Note: the PDK is modified. The flow below ran on IHP SG13G2 with a modified .lib file, in which the cells' delays, pin capacitances and power were randomly rescaled. The results are therefore not those of the original IHP SG13G2. The other PDK files (.lef, .gds, wire RC) are unchanged.

**config.mk**
```make
export PLATFORM = ihp-sg13g2
export DESIGN_NAME = scene_sequencer
export DESIGN_NICKNAME = d
export VERILOG_FILES = /design/src/rtl/scene_sequencer.sv
export SDC_FILE = /design/constraint.sdc
export NUM_CORES = 1
export LEC_CHECK = 0
export BUFFER_PORTS_ARGS = -buffer_cell sg13g2_buf_2
export CORE_MARGIN = 22
export CORE_UTILIZATION = 35
export DETAILED_ROUTE_END_ITERATION = 12
export GPL_TIMING_DRIVEN = 1
export HOLD_SLACK_MARGIN = 0.03
export LIB_FILES = /design/modified/sg13g2_stdcell_typ_1p20V_25C.lib
export PLACE_DENSITY = 0.62
export SYNTH_ARGS = -nofsm -noshare
export SYNTH_HDL_FRONTEND = slang
export SYNTH_SLANG_ARGS = --single-unit
```
**constraint.sdc**
```tcl
create_clock -name clk -period 2.87 [get_ports clk]
set_input_delay 0.574 -clock clk [delete_from_list [all_inputs] [get_ports clk]]
set_output_delay 0.574 -clock clk [all_outputs]
set_load 0.05 [all_outputs]
```
**src/rtl/scene_sequencer.sv**
```systemverilog
// Purpose: per-frame animation sequencer (countdown -> logo scroll-out -> head slide-in -> play)
//          that drives the layer offsets and enables for the sprite compositor.
// Latency: vsync/button edges are synchronised, and state updates 2 clk edges after the first high sample.
// Backpressure: none; a vsync edge is one tick, and presses outside PLAY are dropped.
// Ports: clk, rst (async, active-high); vsync, btn_left and btn_right are raw async inputs;
//        restart is a sync one-cycle clear. logo/head h/v offsets are 12-bit signed.
//        logo_en and head_en are the layer visibility enables. phase is 0..3, and play_frames saturates.
// Optional macro LANE_GLIDE_EN: head_hoffset glides toward the lane target by GLIDE_STEP per tick.
module scene_sequencer #(
  parameter int COUNT_INIT = 50,
  parameter int LOGO_STEP  = 5,
  parameter int LOGO_END   = -600,
  parameter int HEAD_START = -170,
  parameter int HEAD_STEP  = 10,
  parameter int LANE_DX    = 100,
  parameter int GLIDE_STEP = 25
) (
  input  logic               clk,
  input  logic               rst,
  input  logic               vsync,
  input  logic               btn_left,
  input  logic               btn_right,
  input  logic               restart,
  output logic signed [11:0] logo_hoffset,
  output logic signed [11:0] head_hoffset,
  output logic signed [11:0] head_voffset,
  output logic               logo_en,
  output logic               head_en,
  output logic [1:0]         phase,
  output logic [15:0]        play_frames
);

  typedef enum logic [1:0] {COUNTDOWN = 2'd0, LOGO = 2'd1, HEAD = 2'd2, PLAY = 2'd3} phase_t;
  typedef enum logic [1:0] {LANE_LEFT = 2'd0, LANE_CENTER = 2'd1, LANE_RIGHT = 2'd2} lane_t;

  // Clamp arithmetic is done one bit wider so a step can never wrap past the limit.
  localparam logic signed [12:0] LOGO_STEP13 = 13'(LOGO_STEP);
  localparam logic signed [12:0] LOGO_END13  = 13'(LOGO_END);
  localparam logic signed [12:0] HEAD_STEP13 = 13'(HEAD_STEP);

  // Sync chains: [0] is the first flop, [1] is the synchronised value, and [2] is the delay for edge detection.
  logic [2:0] vs_sync, bl_sync, br_sync;
  logic       tick, press_l, press_r;

  assign tick    = vs_sync[1] & ~vs_sync[2];
  assign press_l = bl_sync[1] & ~bl_sync[2];
  assign press_r = br_sync[1] & ~br_sync[2];

  phase_t             phase_q, phase_nxt;
  lane_t              lane_q, lane_nxt;
  logic [15:0]        countdown_q, countdown_nxt;
  logic signed [11:0] logo_nxt, head_h_nxt, head_v_nxt;
  logic               logo_en_nxt, head_en_nxt;
  logic [15:0]        play_frames_nxt;

  logic signed [12:0] logo_dec, head_inc;
  assign logo_dec = 13'(logo_hoffset) - LOGO_STEP13;
  assign head_inc = 13'(head_voffset) + HEAD_STEP13;

  assign phase = phase_q;

  function automatic logic signed [12:0] lane_target(lane_t l);
    case (l)
      LANE_LEFT:  return 13'(LANE_DX);
      LANE_RIGHT: return -13'(LANE_DX);
      default:    return 13'sd0;
    endcase
  endfunction

  always_ff @(posedge clk or posedge rst) begin
    if (rst) begin
      vs_sync      <= '0;
      bl_sync      <= '0;
      br_sync      <= '0;
      phase_q      <= COUNTDOWN;
      lane_q       <= LANE_CENTER;
      countdown_q  <= 16'(COUNT_INIT);
      logo_hoffset <= '0;
      head_hoffset <= '0;
      head_voffset <= 12'(HEAD_START);
      logo_en      <= 1'b1;
      head_en      <= 1'b0;
      play_frames  <= '0;
    end else begin
      if (restart) begin
        vs_sync <= '0;
        bl_sync <= '0;
        br_sync <= '0;
      end else begin
        vs_sync <= {vs_sync[1:0], vsync};
        bl_sync <= {bl_sync[1:0], btn_left};
        br_sync <= {br_sync[1:0], btn_right};
      end
      phase_q      <= phase_nxt;
      lane_q       <= lane_nxt;
      countdown_q  <= countdown_nxt;
      logo_hoffset <= logo_nxt;
      head_hoffset <= head_h_nxt;
      head_voffset <= head_v_nxt;
      logo_en      <= logo_en_nxt;
      head_en      <= head_en_nxt;
      play_frames  <= play_frames_nxt;
    end
  end

  always_comb begin
    logic signed [12:0] tgt;
    logic signed [12:0] cur;
    phase_nxt       = phase_q;
    lane_nxt        = lane_q;
    countdown_nxt   = countdown_q;
    logo_nxt        = logo_hoffset;
    head_h_nxt      = head_hoffset;
    head_v_nxt      = head_voffset;
    logo_en_nxt     = logo_en;
    head_en_nxt     = head_en;
    play_frames_nxt = play_frames;
    tgt             = 13'sd0;
    cur             = 13'(head_hoffset);

    if (restart) begin
      phase_nxt       = COUNTDOWN;
      lane_nxt        = LANE_CENTER;
      countdown_nxt   = 16'(COUNT_INIT);
      logo_nxt        = '0;
      head_h_nxt      = '0;
      head_v_nxt      = 12'(HEAD_START);
      logo_en_nxt     = 1'b1;
      head_en_nxt     = 1'b0;
      play_frames_nxt = '0;
    end else begin
      if (tick) begin
        unique case (phase_q)
          COUNTDOWN: begin
            if (countdown_q <= 16'd1) phase_nxt = LOGO;
            if (countdown_q != 16'd0) countdown_nxt = countdown_q - 16'd1;
          end
          LOGO: begin
            if (logo_dec <= LOGO_END13) begin
              logo_nxt    = 12'(LOGO_END13);
              phase_nxt   = HEAD;
              head_en_nxt = 1'b1;
            end else begin
              logo_nxt = 12'(logo_dec);
            end
          end
          HEAD: begin
            if (head_inc >= 13'sd0) begin
              head_v_nxt  = '0;
              phase_nxt   = PLAY;
              logo_en_nxt = 1'b0;
            end else begin
              head_v_nxt = 12'(head_inc);
            end
          end
          PLAY: begin
            if (play_frames != 16'hFFFF) play_frames_nxt = play_frames + 16'd1;
          end
        endcase
      end

      // A simultaneous left+right press cancels out.
      if (phase_q == PLAY && (press_l ^ press_r)) begin
        case (lane_q)
          LANE_LEFT:   lane_nxt = press_r ? LANE_CENTER : LANE_LEFT;
          LANE_CENTER: lane_nxt = press_r ? LANE_RIGHT  : LANE_LEFT;
          LANE_RIGHT:  lane_nxt = press_r ? LANE_RIGHT  : LANE_CENTER;
          default:     lane_nxt = LANE_CENTER;
        endcase
      end

      // The target follows the post-press lane, so a press in the middle of a glide retargets immediately.
      tgt = lane_target(lane_nxt);
`ifdef LANE_GLIDE_EN
      if (tick) begin
        if (cur < tgt)
          head_h_nxt = (cur + 13'(GLIDE_STEP) > tgt) ? 12'(tgt) : 12'(cur + 13'(GLIDE_STEP));
        else if (cur > tgt)
          head_h_nxt = (cur - 13'(GLIDE_STEP) < tgt) ? 12'(tgt) : 12'(cur - 13'(GLIDE_STEP));
      end
`else
      head_h_nxt = 12'(tgt);
      if (cur == tgt) head_h_nxt = head_hoffset;
`endif
    end
  end

endmodule
```
**ihp-sg13g2_excerpts/config.mk**
```make
# From ihp-sg13g2/config.mk (excerpt)
# The design's config.mk overrides what is set with ?=.
export DONT_USE_CELLS += \
sg13g2_lgcp_1 \
sg13g2_sighold \
sg13g2_slgcp_1 \
sg13g2_dfrbp_2
export IO_PLACER_V ?= Metal2
export IO_PLACER_H ?= Metal3
export MIN_ROUTING_LAYER    ?= Metal2
export MAX_ROUTING_LAYER    ?= Metal5
```
**ihp-sg13g2_excerpts/tech.lef**
```lef
# From ihp-sg13g2/lef/sg13g2_tech.lef (excerpt)
LAYER Metal2
  TYPE ROUTING ;
  DIRECTION VERTICAL ;
  PITCH 0.48 ;
  WIDTH 0.20 ;
END Metal2
LAYER Metal3
  TYPE ROUTING ;
  DIRECTION HORIZONTAL ;
  PITCH 0.42 ;
  WIDTH 0.20 ;
END Metal3
LAYER Metal4
  TYPE ROUTING ;
  DIRECTION VERTICAL ;
  PITCH 0.48 ;
  WIDTH 0.20 ;
END Metal4
LAYER Metal5
  TYPE ROUTING ;
  DIRECTION HORIZONTAL ;
  PITCH 0.42 ;
  WIDTH 0.20 ;
END Metal5
# From ihp-sg13g2/lef/sg13g2_stdcell.lef (excerpt)
SITE CoreSite
  CLASS CORE ;
  SIZE 0.48 BY 3.78 ;
END CoreSite
```
**ihp-sg13g2_excerpts/setRC.tcl**
```tcl
# From ihp-sg13g2/setRC.tcl (excerpt)
# Resistance in kohm and capacitance in pF, per um of wire. Final timing uses extracted values instead.
set_layer_rc -layer Metal2 -resistance 2.53519E-03 -capacitance 1.69121E-04
set_layer_rc -layer Metal3 -resistance 1.54329E-03 -capacitance 1.82832E-04
set_layer_rc -layer Metal4 -resistance 6.31424E-04 -capacitance 1.66454E-04
set_layer_rc -layer Metal5 -resistance 6.84051E-04 -capacitance 8.57431E-05
set_wire_rc -signal -resistance 2.07259E-03 -capacitance 1.73072E-04
set_wire_rc -clock -resistance 2.48603E-03 -capacitance 1.44812E-04
```
**ihp-sg13g2_excerpts/modified/cells.lib**
```liberty
/* modified .lib: these are not the original PDK's values */
/* Excerpt of the modified library that the flow read. Cells: for some kinds of gate, the type with
   the most total area after synthesis (run 1). Some cells of the worst setup path after synthesis
   (run 1) are included. Some of that path's arcs have their delay table, with only the index points
   near the path's slews and loads. Of an arc's conditions, only those that set its delay on the
   path are kept. Further tables are examples, with their first few index points only. Everything
   else is left out. */
/* /design/modified/sg13g2_stdcell_typ_1p20V_25C.lib (modified) */
library (sg13g2_stdcell_typ_1p20V_25C) {
  delay_model : table_lookup;
  capacitive_load_unit (1,pf);
  leakage_power_unit : "1pW";
  time_unit : "1ns";
  voltage_unit : "1V";
  input_threshold_pct_fall : 50;
  input_threshold_pct_rise : 50;
  nom_voltage : 1.2;
  output_threshold_pct_fall : 50;
  output_threshold_pct_rise : 50;
  slew_lower_threshold_pct_fall : 20;
  slew_lower_threshold_pct_rise : 20;
  slew_upper_threshold_pct_fall : 80;
  slew_upper_threshold_pct_rise : 80;
  power_lut_template (POWER_7x7ds1) {
    variable_1 : input_transition_time;
    variable_2 : total_output_net_capacitance;
  }
  lu_table_template (TIMING_DELAY_7x7ds1) {
    variable_1 : input_net_transition;
    variable_2 : total_output_net_capacitance;
  }
  power_lut_template (passive_POWER_7x1ds1) {
    variable_1 : input_transition_time;
  }
  cell (sg13g2_a21oi_1) {
    area : 9.072;
    cell_leakage_power : 69.831;
    pin (Y) {
      direction : "output";
      function : "!((A1*A2)+B1)";
      timing () {
        related_pin : "A1";
        timing_sense : negative_unate;
        timing_type : combinational;
        cell_rise (TIMING_DELAY_7x7ds1) {
          index_1 ("0.0186, 0.0966, 0.174");
          index_2 ("0.001, 0.0234, 0.039");
          values ( \
            "0.0417501, 0.159046, 0.239175", \
            "0.0646565, 0.187934, 0.268441", \
            "0.0771956, 0.212222, 0.293753" \
          );
        }
      }
      internal_power () {
        related_pin : "B1";
        rise_power (POWER_7x7ds1) {
          index_1 ("0.0186, 0.0966, 0.174");
          index_2 ("0.001, 0.0234, 0.039");
          values ( \
            "0.00211659, 0.00253889, 0.00249994", \
            "0.00206049, 0.00230401, 0.00234934", \
            "0.00220583, 0.00223176, 0.00228792" \
          );
        }
      }
    }
    pin (A1) {
      direction : "input";
      capacitance : 0.0029235;
    }
    pin (A2) {
      direction : "input";
      capacitance : 0.00295801;
    }
    pin (B1) {
      direction : "input";
      capacitance : 0.00279194;
    }
  }
  cell (sg13g2_and2_1) {
    area : 9.072;
    cell_leakage_power : 94.9509;
    pin (X) {
      direction : "output";
      function : "(A*B)";
      timing () {
        related_pin : "A";
        timing_sense : positive_unate;
        timing_type : combinational;
        cell_rise (TIMING_DELAY_7x7ds1) {
          index_1 ("0.0186, 0.0966");
          index_2 ("0.001, 0.0234");
          values ( \
            "0.0470712, 0.0959082", \
            "0.0699259, 0.119454" \
          );
        }
      }
    }
    pin (A) {
      direction : "input";
      capacitance : 0.00330533;
    }
    pin (B) {
      direction : "input";
      capacitance : 0.00329696;
    }
  }
  cell (sg13g2_buf_1) {
    area : 7.2576;
    cell_leakage_power : 61.7775;
    pin (X) {
      direction : "output";
      function : "A";
      timing () {
        related_pin : "A";
        timing_sense : positive_unate;
        timing_type : combinational;
        cell_fall (TIMING_DELAY_7x7ds1) {
          index_1 ("0.0186, 0.0966");
          index_2 ("0.001, 0.0234, 0.039, 0.0648");
          values ( \
            "0.0400507, 0.0819972, 0.108508, 0.152128", \
            "0.0649658, 0.108023, 0.134585, 0.178239" \
          );
        }
      }
    }
    pin (A) {
      direction : "input";
      capacitance : 0.00248973;
    }
  }
  cell (sg13g2_dfrbpq_1) {
    area : 48.9888;
    cell_leakage_power : 199.101;
    pin (Q) {
      direction : "output";
      function : "IQ";
      timing () {
        related_pin : "CLK";
        timing_sense : non_unate;
        timing_type : rising_edge;
        cell_rise (TIMING_DELAY_7x7ds1) {
          index_1 ("0.0186, 0.0966");
          index_2 ("0.039, 0.0648");
          values ( \
            "0.196005, 0.249189", \
            "0.224319, 0.277238" \
          );
        }
      }
    }
    pin (CLK) {
      direction : "input";
      capacitance : 0.00401604;
      internal_power () {
        rise_power (passive_POWER_7x1ds1) {
          index_1 ("0.0186, 0.0966");
          values ( \
            "0.0112677, 0.0108737" \
          );
        }
      }
    }
    pin (D) {
      direction : "input";
      capacitance : 0.00205845;
    }
    pin (RESET_B) {
      direction : "input";
      capacitance : 0.00737566;
    }
    ff (IQ,IQN) {
      clear : "RESET_B'";
      clocked_on : "CLK";
      next_state : "D";
    }
  }
  cell (sg13g2_inv_1) {
    area : 5.4432;
    cell_leakage_power : 37.8019;
    pin (Y) {
      direction : "output";
      function : "!(A)";
      timing () {
        related_pin : "A";
        timing_sense : negative_unate;
        timing_type : combinational;
        cell_rise (TIMING_DELAY_7x7ds1) {
          index_1 ("0.0186, 0.0966");
          index_2 ("0.001, 0.0234");
          values ( \
            "0.0185082, 0.0764072", \
            "0.0358501, 0.114641" \
          );
        }
      }
    }
    pin (A) {
      direction : "input";
      capacitance : 0.00329757;
    }
  }
  cell (sg13g2_mux2_1) {
    area : 18.144;
    cell_leakage_power : 108.389;
    pin (X) {
      direction : "output";
      function : "(!S*A0)+(S*A1)";
      timing () {
        related_pin : "S";
        timing_sense : negative_unate;
        timing_type : combinational;
        when : "(A0 * !A1)";
        cell_fall (TIMING_DELAY_7x7ds1) {
          index_1 ("0.0966, 0.174");
          index_2 ("0.001, 0.0234, 0.039");
          values ( \
            "0.21327, 0.295116, 0.340065", \
            "0.23965, 0.32135, 0.366483" \
          );
        }
      }
    }
    pin (A0) {
      direction : "input";
      capacitance : 0.00272494;
    }
    pin (A1) {
      direction : "input";
      capacitance : 0.00282692;
    }
    pin (S) {
      direction : "input";
      capacitance : 0.0049493;
    }
  }
  cell (sg13g2_nand2_1) {
    area : 7.2576;
    cell_leakage_power : 44.6851;
    pin (Y) {
      direction : "output";
      function : "!(A*B)";
    }
    pin (A) {
      direction : "input";
      capacitance : 0.00271277;
    }
    pin (B) {
      direction : "input";
      capacitance : 0.00279943;
    }
  }
  cell (sg13g2_nand4_1) {
    area : 10.8864;
    pin (Y) {
      direction : "output";
      function : "!(A*B*C*D)";
      timing () {
        related_pin : "C";
        timing_sense : negative_unate;
        timing_type : combinational;
        cell_fall (TIMING_DELAY_7x7ds1) {
          index_1 ("0.174, 0.3294, 0.6408");
          index_2 ("0.001, 0.0234, 0.039");
          values ( \
            "0.132584, 0.338224, 0.471731", \
            "0.161176, 0.38879, 0.52656", \
            "0.199632, 0.474995, 0.624899" \
          );
        }
      }
    }
    pin (A) {
      direction : "input";
      capacitance : 0.00269877;
    }
    pin (B) {
      direction : "input";
      capacitance : 0.00282972;
    }
    pin (C) {
      direction : "input";
      capacitance : 0.00284733;
    }
    pin (D) {
      direction : "input";
      capacitance : 0.00281938;
    }
  }
  cell (sg13g2_nor2_1) {
    area : 7.2576;
    cell_leakage_power : 64.6803;
    pin (Y) {
      direction : "output";
      function : "!(A+B)";
      timing () {
        related_pin : "B";
        timing_sense : negative_unate;
        timing_type : combinational;
        cell_rise (TIMING_DELAY_7x7ds1) {
          index_1 ("0.0186, 0.0966");
          index_2 ("0.001, 0.0234");
          values ( \
            "0.034026, 0.161169", \
            "0.0559856, 0.19506" \
          );
        }
      }
      internal_power () {
        related_pin : "B";
        rise_power (POWER_7x7ds1) {
          index_1 ("0.0186, 0.0966");
          index_2 ("0.001, 0.0234");
          values ( \
            "0.00272673, 0.00323673", \
            "0.0026249, 0.00292754" \
          );
        }
      }
    }
    pin (A) {
      direction : "input";
      capacitance : 0.00377044;
    }
    pin (B) {
      direction : "input";
      capacitance : 0.00361963;
    }
  }
  cell (sg13g2_o21ai_1) {
    area : 9.072;
    cell_leakage_power : 87.3816;
    pin (Y) {
      direction : "output";
      function : "!((A1+A2)*B1)";
      timing () {
        related_pin : "A1";
        timing_sense : negative_unate;
        timing_type : combinational;
        cell_rise (TIMING_DELAY_7x7ds1) {
          index_1 ("0.0186, 0.0966");
          index_2 ("0.001, 0.0234");
          values ( \
            "0.0521364, 0.174429", \
            "0.0743717, 0.199705" \
          );
        }
      }
    }
    pin (A1) {
      direction : "input";
      capacitance : 0.00411329;
    }
    pin (A2) {
      direction : "input";
      capacitance : 0.00407553;
    }
    pin (B1) {
      direction : "input";
      capacitance : 0.00391575;
    }
  }
  cell (sg13g2_or2_1) {
    area : 9.072;
    cell_leakage_power : 57.4475;
    pin (X) {
      direction : "output";
      function : "(A+B)";
      timing () {
        related_pin : "B";
        timing_sense : positive_unate;
        timing_type : combinational;
        cell_fall (TIMING_DELAY_7x7ds1) {
          index_1 ("0.174, 0.3294, 0.6408");
          index_2 ("0.001, 0.0234, 0.039");
          values ( \
            "0.125174, 0.184946, 0.217354", \
            "0.154604, 0.217062, 0.249667", \
            "0.195124, 0.263583, 0.297182" \
          );
        }
      }
    }
    pin (A) {
      direction : "input";
      capacitance : 0.00306125;
    }
    pin (B) {
      direction : "input";
      capacitance : 0.00284843;
    }
  }
  cell (sg13g2_tielo) {
    area : 7.2576;
    cell_leakage_power : 23.7177;
    pin (L_LO) {
      direction : "output";
      function : "0";
    }
  }
  cell (sg13g2_xnor2_1) {
    area : 14.5152;
    cell_leakage_power : 79.8545;
    pin (Y) {
      direction : "output";
      function : "!(A^B)";
      timing () {
        related_pin : "A";
        timing_sense : non_unate;
        timing_type : combinational;
        cell_rise (TIMING_DELAY_7x7ds1) {
          index_1 ("0.0186, 0.0966");
          index_2 ("0.001, 0.0234, 0.039");
          values ( \
            "0.0533082, 0.182687, 0.27082", \
            "0.080299, 0.214211, 0.302701" \
          );
        }
      }
    }
    pin (A) {
      direction : "input";
      capacitance : 0.00775807;
    }
    pin (B) {
      direction : "input";
      capacitance : 0.00702187;
    }
  }
}
```
(results with the modified .lib)
; ---- Yosys cells after proc, flatten, opt, wreduce, memory -nomap -nowiden
; Cells that the tools add are included.
[totals]
inputBits = 6
wordCells = 104
reg_bits = 83
out_inout_bits = 56
[classes]
addsub = 4
bitwise = 7
eq_ne = 12
mux = 44
n_lt_le_gt_ge = 3
reduce_logical = 22
[op_table]
columns = cell, n
row1 = 16-bit two-way mux, 8
row2 = 12-bit two-way mux, 10
row3 = 13-bit one-hot mux with 2 select lines, 1
row4 = 2-bit two-way mux, 10
row5 = 2-bit nonzero test, 9
row6 = "16-bit by 1-bit adder with 16-bit output, second input constant", 1
row7 = "16-bit by 1-bit less-or-equal comparator with 1-bit output, second input constant", 1
row8 = "16-bit inequality test, second input constant", 1
row9 = 16-bit nonzero test, 1
row10 = "16-bit by 1-bit subtractor with 16-bit output, second input constant", 1
row11 = "12-bit by 5-bit adder with 13-bit output, second input constant", 1
row12 = 12-bit by 13-bit equality test with 1-bit output, 1
row13 = "13-bit by 1-bit greater-or-equal comparator with 1-bit output, second input constant", 1
row14 = "13-bit by 11-bit less-or-equal comparator with 1-bit output, second input constant", 1
row15 = 13-bit two-way mux, 1
row16 = "12-bit by 4-bit subtractor with 13-bit output, second input constant", 1
row17 = 2-bit one-hot mux with 3 select lines, 2
row18 = 3-bit AND reduction, 4
row19 = 1-bit two-way mux, 9
row20 = 3-bit two-way mux, 3
row21 = "3-bit inequality test, second input constant", 3
row22 = "2-bit equality test, second input constant", 4
row23 = 2-bit zero test, 3
row24 = 5-bit AND reduction, 1
row25 = 8 further kinds, 14

; ---- Logic depth before layout (Yosys ltp)
; Gate-level depths: netlist (run 1).
[logic_depth]
depth_word = 12
mapped_depth = 9
mapped_depth_nobuf = 5

; ---- Least setup slack after synthesis (run 1)
; Ideal clock, no wire load.
[synth_timing]
kind = register -> register
startpoint = register play_frames[5]
endpoint = register play_frames[13]
n_path_buf = 1
arrival_time_ns = 1.137
setup_ns = 0.091
required_ns = 2.779
synth_period_minus_slack_ns = 1.228
setup_slack_ns = 1.642
stages_incl_launch_ff = 7
path_cell_list = dfrbpq_1 -> nand4_1 -> or2_1 -> buf_1 -> nor3_1 -> mux2_1 -> nor2_1
[synth_via]
elab_chain_len = 5
word_cells_on_any_way = 8
classes_between = add/sub: 1 / eq/ne: 1 / mux: 4 / reduce/logical: 2
[synth_lines]
columns = element, line
row1 = start: declaration, 30  ; output logic [15:0] play_frames
row2 = start signal: assignment, 102  ; play_frames <= play_frames_nxt;
row3 = 16-bit by 1-bit adder with 16-bit output, 157  ; if (play_frames != 16'hFFFF) play_frames_nxt = play_frames + 16'd1;
row4 = 16-bit two-way mux, 157
row5 = 16-bit two-way mux, 133  ; unique case (phase_q)
row6 = 16-bit two-way mux, 132  ; if (tick) begin
row7 = 16-bit two-way mux, 121  ; if (restart) begin
; Parallel ways exist; a longest one is shown, timed or not. The select of a mux whose other input is x is not followed.
; A chain may end at the register's enable or synchronous reset.

; ---- Worst setup path in the final report (run 1)
[layout_timing]
startpoint = register phase_q[1] (netlist: phase[1])
endpoint = register play_frames[6]
[layout_via]
elab_chain_len = 3
[layout_lines]
columns = element, line
row1 = start: declaration, 49  ; phase_t phase_q, phase_nxt;
row2 = start signal: assignment, 94  ; phase_q <= phase_nxt;
row3 = 2-bit equality test, 133
row4 = 2-bit nonzero test (no source line), --
row5 = 3-bit AND reduction (no source line), --
; Every way passes these cells.

; ---- Use of the excerpt's cells after synthesis (run 1)
[synth_cells_by_type]
columns = lib_cell, n, total_area_um2
row1 = dfrbpq_1, 73, 3576.2
row2 = a21oi_1, 42, 381.0
row3 = nor2_1, 48, 348.4
row4 = o21ai_1, 37, 335.7
row5 = buf_1, 29, 210.5
row6 = inv_1, 33, 179.6
row7 = nand2_1, 23, 166.9
row8 = nand4_1, 12, 130.6
row9 = xnor2_1, 9, 130.6
row10 = and2_1, 10, 90.7
row11 = or2_1, 9, 81.6
row12 = mux2_1, 4, 72.6
row13 = tielo, 1, 7.3
row14 = other types (22), 128, 1409.6
row15 = all cells, 458, 7121.4

; ---- Worst setup path after synthesis (run 1), arc by arc
; Ideal clock, no wire load.
[synth_launch]
kind = register -> register
launch_clock_arrival_ns = 0.0000
[synth_path_arcs]
columns = lib_cell, pins, edges, input_transition_ns, output_load_pF, cell_delay_ns, t_out_ns
row1 = dfrbpq_1, CLK->Q, rise->rise, 0.0000, 0.0641, 0.2411, 0.2411
row2 = nand4_1, C->Y, rise->fall, 0.1970, 0.0136, 0.2540, 0.4951
row3 = or2_1, B->X, fall->fall, 0.2191, 0.0025, 0.1377, 0.6328
row4 = buf_1, A->X, fall->fall, 0.0291, 0.0360, 0.1069, 0.7396
row5 = nor3_1, B->Y, fall->rise, 0.0892, 0.0050, 0.1249, 0.8645
row6 = mux2_1, S->X, rise->fall, 0.1028, 0.0035, 0.2246, 1.0892
row7 = nor2_1, B->Y, fall->rise, 0.0467, 0.0020, 0.0480, 1.1372
[synth_path_end]
arrival_time_ns = 1.1372
required_ns = 2.7790
setup_slack_ns = 1.6418

(results with the modified .lib)
==> metrics.txt, run 1 <==
Synth top cells by count=dfrbpq_1 (73), nor2_1 (48), a21oi_1 (42); Tap Count=0; DP HPWL=10,100 um; Synth Flop Type=dfrbpq_1; critical path type=register to register; cells after synthesis=458; Post-CTS Setup Bufs=0; status=finished with violations; XOR/XNOR Fraction of Synth Area=0.0183; n_diodes=0; Worst EP arrival=1.46 ns; mux share of post-synthesis cell area=0.0102; sequential cell area=0.00358 mm^2; total power divided by cell area=412 mW/mm^2; DR WL/cell=24.2 um; sequential area share after synthesis=0.502; vias in the first global route=3,462; Vias/cell=6.20; Die X=187 um; Clock Skew=0.00842 ns; Max-slew headroom=0.849; Die Area=0.0348 mm^2; GRT Util Overall=0.0536; top-count cell post-synth=dfrbpq_1; warnings from Yosys=1; main combinational cell family by area after synthesis=simple AND/OR/NAND/NOR gates; share of the synthesized area in the top cell type=0.502; utilization after layout=0.424; Max clock buf depth=2; GP Congestion=0.516; via count=3,333; total of max-cap violations=0; RSZ-0062 raised after global routing=false; Leakage=326 nW; CTS tree=built; DR pass1 iterations=4; Final min period=1.32 ns; worst-margin pin slew=0.379 ns; Max VDD drop=6.37 mV; Final period util=0.461; Setup violations, final=0; Compound-Gate Fraction of Synth Area=0.130; failing checks=max-fanout violations; crit end category=register; area leader, netlist=dfrbpq_1; Chip Height=187 um; synth top area cells=dfrbpq_1 (50%), a21oi_1 (5.4%), nor2_1 (4.9%); multi-input logic area=0.00307 mm^2; Mean Syn Cell Area=15.5 um^2; initial DRC count=152; initial antenna violation count=0; post-synthesis simple-gate area fraction=0.272; max-fanout violation count=1; Mapped Area=0.00712 mm^2; largest net degree at the start of global routing=17; H-tree depth=4; fraction of layout cells with a size suffix above 1=0.178; final hold violation count=0; TNS Setup=0 ns; fmax=756 MHz; Worst Hold Class=register to register; Clock Sinks=73; total wire length=13,000 um; Synth Register Bits=73; number of buffers created by CTS=17; Critical Path Source Type=register; Pins Over Slew Limit=0; clock transition at the registers of the reported paths=0.02 ns; Filler cells=1,232; row count=37; CTS root buf=buf_8; Starting Density=0.357; post-CTS sizing=0; port bufs=58; critical path required time=3.00 ns; Ports=62; Final #Nets=539; Post-route DRC=0; P&R area growth vs syn=18.7%; Core Footprint=0.0199 mm^2; Final ANT Viol Nets=0; insertion delay to the later sink of the worst-skew pair=0.23 ns; library cells used by synthesis=35; global-route wire length before repair=21,200 um; gr ovfl total=0; crit path max fanout=8; cts hold-fix bufs=0
==> flip-flops by register name, summed over array words and instances (netlist names) <==
name,count
head_en,1
logo_en,1
head_voffset,11
logo_hoffset,12
vs_sync,3
bl_sync,3
countdown_q,16
play_frames,16
phase,2
head_hoffset,3
lane_q,2
br_sync,3
==> where the power goes <==
| group | internal (W) | switching (W) | total, W |
|---|---|---|---|
| registers | 0.00142 | 0.00000657 | 0.00143 |
| clock network | 0.00157 | 0.000404 | 0.00197 |
| logic | 0.0000281 | 0.0000531 | 0.0000812 |
==> per-layer routing <==
metal   global-route usage  up-vias  wire length (um)
Metal1                   -     1781                 -
Metal2               0.129     1503              6720
Metal3              0.0899       49              6070
Metal4                   0        0               236
Metal5                   0        -                 0
==> worst paths after layout <==
kind                            start         endpoint  slack [ns]  cells past startpoint
max reg2reg                  phase[1]   play_frames[6]        1.55                      6
max                          phase[1]   play_frames[6]        1.55                      6
min reg2reg                vs_sync[0]       vs_sync[1]        0.20                      1
min in group asynchronous         rst  head_voffset[4]        0.60                      2
max in group asynchronous         rst  play_frames[10]        1.63                      5
min                        vs_sync[0]       vs_sync[1]        0.20                      1
==> stage by stage <==
step	total power [W]	hold WS [ns]	worst slack, ns	instance area [um^2]	instances
after floorplan	0.00150	0.197	0.576	7140	460
after global placement	0.00152	0.198	1.41	7600	514
after detailed placement	0.00152	0.199	1.39	7600	514
after CTS	0.00350	0.206	1.52	8460	538
after global routing	0.00355	0.215	1.38	8460	538
final	0.00348	0.202	1.55	8460	538
==> cell usage in the layout (no fill, tap or decap), types with 2 or more instances in the layout <==
| cell type | synthesis | final |
|---|---|---|
| nor4_1 | 15 | 15 |
| and3_1 | 2 | 2 |
| a221oi_1 | 8 | 8 |
| or3_2 | 3 | 3 |
| nor2_1 | 48 | 48 |
| buf_4 | 3 | 7 |
| buf_2 | 4 | 58 |
| nand2_1 | 23 | 23 |
| nand3b_1 | 4 | 4 |
| a21oi_1 | 42 | 42 |
| or4_1 | 2 | 2 |
| o21ai_1 | 37 | 37 |
| nor3_1 | 21 | 21 |
| inv_1 | 33 | 33 |
| a21o_1 | 4 | 4 |
| xnor2_1 | 9 | 9 |
| nand2b_1 | 5 | 5 |
| buf_1 | 29 | 32 |
| or2_2 | 2 | 2 |
| tielo | 1 | 3 |
| nand3_1 | 17 | 17 |
| buf_16 | 0 | 16 |
| or3_1 | 3 | 3 |
| dfrbpq_1 | 73 | 73 |
| or2_1 | 9 | 9 |
| a22oi_1 | 4 | 4 |
| and2_1 | 10 | 10 |
| mux2_1 | 4 | 4 |
| nor4_2 | 4 | 4 |
| nand4_1 | 12 | 12 |
| nor2b_1 | 22 | 22 |
==> final cells by class <==
type / instances / area share
repair buffers: 90 / 0.0897
multi-input cells: 315 / 0.363
inverters: 33 / 0.0212
tie cells: 3 / 0.00258
flip-flops and latches: 73 / 0.423
clock buffers: 24 / 0.101
==> worst max-delay path: stages, from the launching register on <==
cell and delay [ns]:
dfrbpq_1 0.17, and2_1 0.14, nand4_1 0.37, buf_1 0.18
nor4_1 0.20, xnor2_1 0.13, nor2_1 0.04
==> cell families after synthesis <==
kind of cell	count (synthesis)
multiplexers	4
other	1
AO/OA/AOI/OAI	95
XOR/XNOR	9
flip-flops	73
AND/OR/NAND/NOR	207
buffers and inverters	69
Power figures use the tool's default switching activity.
==> inputs of run 2 (changes only) <==
PLACE_DENSITY = 0.64   (was 0.62)
clock period = 1.2 ns   (was 2.87 ns; I/O delays follow)
(results with the modified .lib)
==> run 2 against run 1 <==
The run still ends with max-fanout violations unresolved; maximum frequency up 23%; final cell count rose by 6.3%; register-to-register slack worse by 1.4 ns; flip-flop and latch count stayed put; cell area up 3.6%; combinational power increased to 2.6 times the previous value; critical path type unchanged; highest routed layer is now Metal5.
==> metrics.txt, run 2 (synthesis gave the netlist of run 1 again) <==
Buf+Inv Stages, Crit Path=0; Max clock buf depth=2; clock transition at the registers of the reported paths=0.02 ns; Tap Count=0; largest net degree at the start of global routing=17; fraction of layout cells with a size suffix above 1=0.201; multi-input logic area=0.00308 mm^2; total power divided by cell area=973 mW/mm^2; Worst R2R Path Depth=5; Critical Path Source Type=register; max-fanout violation count=1; critical hold path startpoint=btn_right; crit end category=register; critical path's largest stage delay=0.31 ns; critical path type=register to register; fmax=927 MHz; Pins Over Slew Limit=0; via count=3,472; number of buffers created by CTS=17; DR WL Metal3=6530 um; Metal4 wire length=242 um; CTS tree=built; H-tree depth=4; critical path required time=1.31 ns; Die X=187 um; initial DRC count=128; final hold slack=0.141 ns; total of max-cap violations=0; hold-critical path depth=2; Leakage=323 nW; TNS Setup=0 ns; initial antenna violation count=0; insertion delay to the later sink of the worst-skew pair=0.22 ns; Vias/cell=6.07; Post-route DRC=0; WP depth=5; DP HPWL=10,600 um; DR WL/cell=23.9 um; Ports=62; delay-heaviest family, CP=simple AND/OR/NAND/NOR gates; Worst Hold Class=input port to register; Clock Sinks=73; GP Congestion=0.494; commonest cells after routing, fill and taps aside=dfrbpq_1 (68), buf_2 (68), buf_1 (54); Die Area=0.0348 mm^2; sequential cell area=0.00359 mm^2; Max VDD drop=8.65 mV; Final period util=0.899; failing checks=max-fanout violations; worst-margin pin slew=0.332 ns; Final #Nets=565; row count=37; crit path max fanout=7; status=finished with violations; Chip Height=187 um; DR pass1 iterations=4; slowest CP cell=nor2_1; port bufs=58; P&R area growth vs syn=23.0%; Regs by FF count=countdown_q x16, play_frames x16, logo_hoffset x12; n_diodes=0; Setup violations, final=0; DR top layer=Metal5; RSZ-0062 raised after global routing=false; CP Launch Point=logo_hoffset[5]; CP Cell Sequence=a21oi_1 -> a21oi_1 -> nor2_1 -> nor2_1 -> a221oi_1; worst reg2reg path startpoint=logo_hoffset[5]; total wire length=13,700 um; GRT Util Overall=0.0545; Core Footprint=0.0199 mm^2; Clock Skew=0.00625 ns; cts hold-fix bufs=0; Final min period=1.08 ns; vias in the first global route=3,464; Worst EP arrival=1.19 ns; global-route wire length before repair=21,600 um; Filler cells=1,202; CTS root buf=buf_8; final hold violation count=0; gr ovfl total=0; Metal2 wire length=6900 um; Starting Density=0.357; Max-slew headroom=0.868; Final ANT Viol Nets=0
## run 2: cell count changes in the layout (fill, tap and decap cells not counted)
cell,delta
buf_1,+22
buf_2,+10
dfrbpq_1,-5
dfrbpq_2,+5
buf_4,+2
inv_1,-1
inv_2,+1
nor4_1,-1
nor4_2,+1
## run 2: metal layers
layer / global-route usage / vias up
Metal1: - / 1852
Metal2: 0.131 / 1561
Metal3: 0.0912 / 57
Metal4: 0 / 2
Metal5: 0 / -
## run 2: final cells by class
type / instances / share of cell area
clock buffer: 32 / 0.104
inverter: 33 / 0.0207
multi-input combinational: 315 / 0.352
sequential: 73 / 0.409
tie: 3 / 0.00249
timing repair buffer: 116 / 0.112
## run 2: stage by stage
stage | setup WS (ns) | std cells | total power [W] | util | area [um^2]
final | 0.121 | 572 | 0.00852 | 0.439 | 8760
after global routing | 0.0148 | 572 | 0.00870 | 0.439 | 8760
after CTS | 0.0521 | 569 | 0.00857 | 0.437 | 8720
after detailed placement | 0.0602 | 537 | 0.00365 | 0.392 | 7810
after global placement | 0.125 | 537 | 0.00365 | 0.392 | 7810
after floorplan | 0.0112 | 460 | 0.00357 | - | 7150
## run 2: report_power, final
group          switching [W]  total (W)  internal (W)
logic               0.000133   0.000215     0.0000820
clock network        0.00101    0.00489       0.00388
registers          0.0000142    0.00341       0.00340
total                0.00116    0.00852       0.00736
## run 2: final timing paths
path / endpoint / slack [ns]
min: br_sync[0] / 0.14
max reg2reg: logo_hoffset[10] / 0.12
min in group asynchronous: phase[1] / 0.26
max in group asynchronous: play_frames[12] / 0.64
min reg2reg: vs_sync[1] / 0.20
max: logo_hoffset[10] / 0.12
## run 2: worst reg2reg max path: stages (launching register included)
cell and delay [ns]:
dfrbpq_1 0.17, a21oi_1 0.08, a21oi_1 0.14, nor2_1 0.31
nor2_1 0.13, a221oi_1 0.15
## run 2: timing repair
item | CTS | global route
setup endpoints to repair | 0 | 5
setup buffers | 0 | 3
gates resized for setup | 0 | 1
==> inputs of run 3 (changes only) <==
PLACE_DENSITY = not set   (was 0.64)
(results with the modified .lib)
==> run 3 against run 2 <==
The flow still finishes with violations (max-fanout violations); critical path depth is 1 higher; die area did not move; clock power about the same; power is 0.20% higher; sequential power barely moved; cell area fell by 0.10%; non-clock buffer count is 3 lower; first-iteration DRC count up 71%; utilization is essentially flat; maximum frequency down 3.3%; hold slack improved by 0.0025 ns; critical endpoint is now logo_hoffset[6]; largest cell class unchanged; largest power group unchanged.
==> metrics.txt, run 3 (synthesis gave the netlist of run 1 again) <==
Final period util=0.930; PnR worst setup slack=0.0845 ns; CTS root buf=buf_8; Worst EP arrival=1.24 ns; Chip Height=187 um; Vias/cell=6.18; GRT Util Overall=0.0555; commonest cells after routing, fill and taps aside=dfrbpq_1 (68), buf_2 (66), buf_1 (52); Clock Sinks=73; worst-margin pin slew=0.349 ns; Regs by FF count=countdown_q x16, play_frames x16, logo_hoffset x12; Die Area=0.0348 mm^2; Buf+Inv Stages, Crit Path=1; post-place setup slack=0.0706 ns; port bufs=58; critical hold path startpoint=vsync; CTS tree=built; Filler cells=1,220; final hold slack=0.144 ns; Starting Density=0.357; critical path required time=1.33 ns; worst reg2reg path startpoint=vs_sync[1]; DP HPWL=10,700 um; largest net degree at the start of global routing=17; Worst Hold End=vs_sync[0]; slowest CP cell=nor3_1; via count=3,519; Max VDD drop=32.5 mV; gr ovfl total=0; hold-critical path depth=2; multi-input logic area=0.00308 mm^2; CP Cell Sequence=nor2b_1 -> buf_2 -> nand3_1 -> nor3_1 -> nand3b_1 -> a21oi_1; final hold violation count=0; Pins Over Slew Limit=0; r2r setup slk=0.08 ns; insertion delay to the later sink of the worst-skew pair=0.23 ns; total of max-cap violations=0; DR pass1 iterations=4; Setup violations, final=0; Final ANT Viol Nets=0; Die X=187 um; Worst R2R Path Depth=6; vias in the first global route=3,511; status=finished with violations; Worst Hold Class=input port to register; Core Footprint=0.0199 mm^2; total power divided by cell area=976 mW/mm^2; sequential cell area=0.00359 mm^2; Ports=62; max-fanout violation count=1; Final min period=1.12 ns; DR WL/cell=24.5 um; delay-heaviest family, CP=simple AND/OR/NAND/NOR gates; n_diodes=0; initial antenna violation count=0; crit end category=register; Max-slew headroom=0.861; Final #Nets=562; cts hold-fix bufs=0; number of buffers created by CTS=17; critical path type=register to register; total wire length=13,900 um; Clock Skew=0.0131 ns; total power=0.00854 W; clock transition at the registers of the reported paths=0.02 ns; critical path's largest stage delay=0.24 ns; Post-route DRC=0; crit path max fanout=8; TNS Setup=0 ns; global-route wire length before repair=22,200 um; worst r2r dst=logo_hoffset[6]; Tap Count=0; P&R area growth vs syn=22.8%; most common cell after layout, fill and taps aside=dfrbpq_1; fmax=896 MHz; GP Congestion=0.495; failing checks=max-fanout violations; row count=37; RSZ-0062 raised after global routing=false; initial DRC count=219; Max clock buf depth=2; Leakage=320 nW; fraction of layout cells with a size suffix above 1=0.200; Critical Path Source Type=register; H-tree depth=4
run 3: cell count changes in the layout (fill, tap and decap cells not counted), sizes merged:
cell,delta
buf,-3
run 3: report_power, final:
group / internal (W) / switching [W]
Clock: 0.00388 / 0.00102
Combinational: 0.0000852 / 0.000133
Sequential: 0.00340 / 0.0000155
Total: 0.00736 / 0.00117
run 3: per-stage QoR:
stage / cell area [um^2] / util / std cells
floorplan: 7150 / - / 460
global placement: 7810 / 0.392 / 536
detailed placement: 7810 / 0.392 / 536
CTS: 8720 / 0.437 / 568
global route: 8750 / 0.439 / 569
finish: 8750 / 0.439 / 569
run 3: final cells by class:
type	count	area share
multi-input combinational	315	0.352
inverter	33	0.0207
timing repair buffer	113	0.111
sequential	73	0.410
clock buffer	32	0.104
tie	3	0.00249
run 3: repair_timing:
action,in CTS,in global routing
hold endpoints to repair,0,0
setup endpoints to repair,0,5
gates resized for setup,0,1
setup buffers,0,1
run 3: worst max path at each step:
| stage | start | end | slack (ns) | depth (start not counted) |
|---|---|---|---|---|
| after global routing | vs_sync[1] | logo_hoffset[6] | 0.005 | 6 |
| after global placement | vs_sync[1] | countdown_q[14] | 0.12 | 6 |
| final | vs_sync[1] | logo_hoffset[6] | 0.08 | 6 |
| after floorplan | rst | bl_sync[0] | 0.01 | 1 |
| after detailed placement | vs_sync[1] | countdown_q[9] | 0.07 | 6 |
| after CTS | vs_sync[1] | countdown_q[14] | 0.03 | 6 |
run 3: layer usage:
layer	vias to the layer above	part of all wire	track usage	routed length, um
Metal1	1838	-	-	-
Metal5	-	0	0	0
Metal2	1603	0.51	0.133	7070
Metal4	0	0.019	0	269
Metal3	78	0.47	0.0935	6600
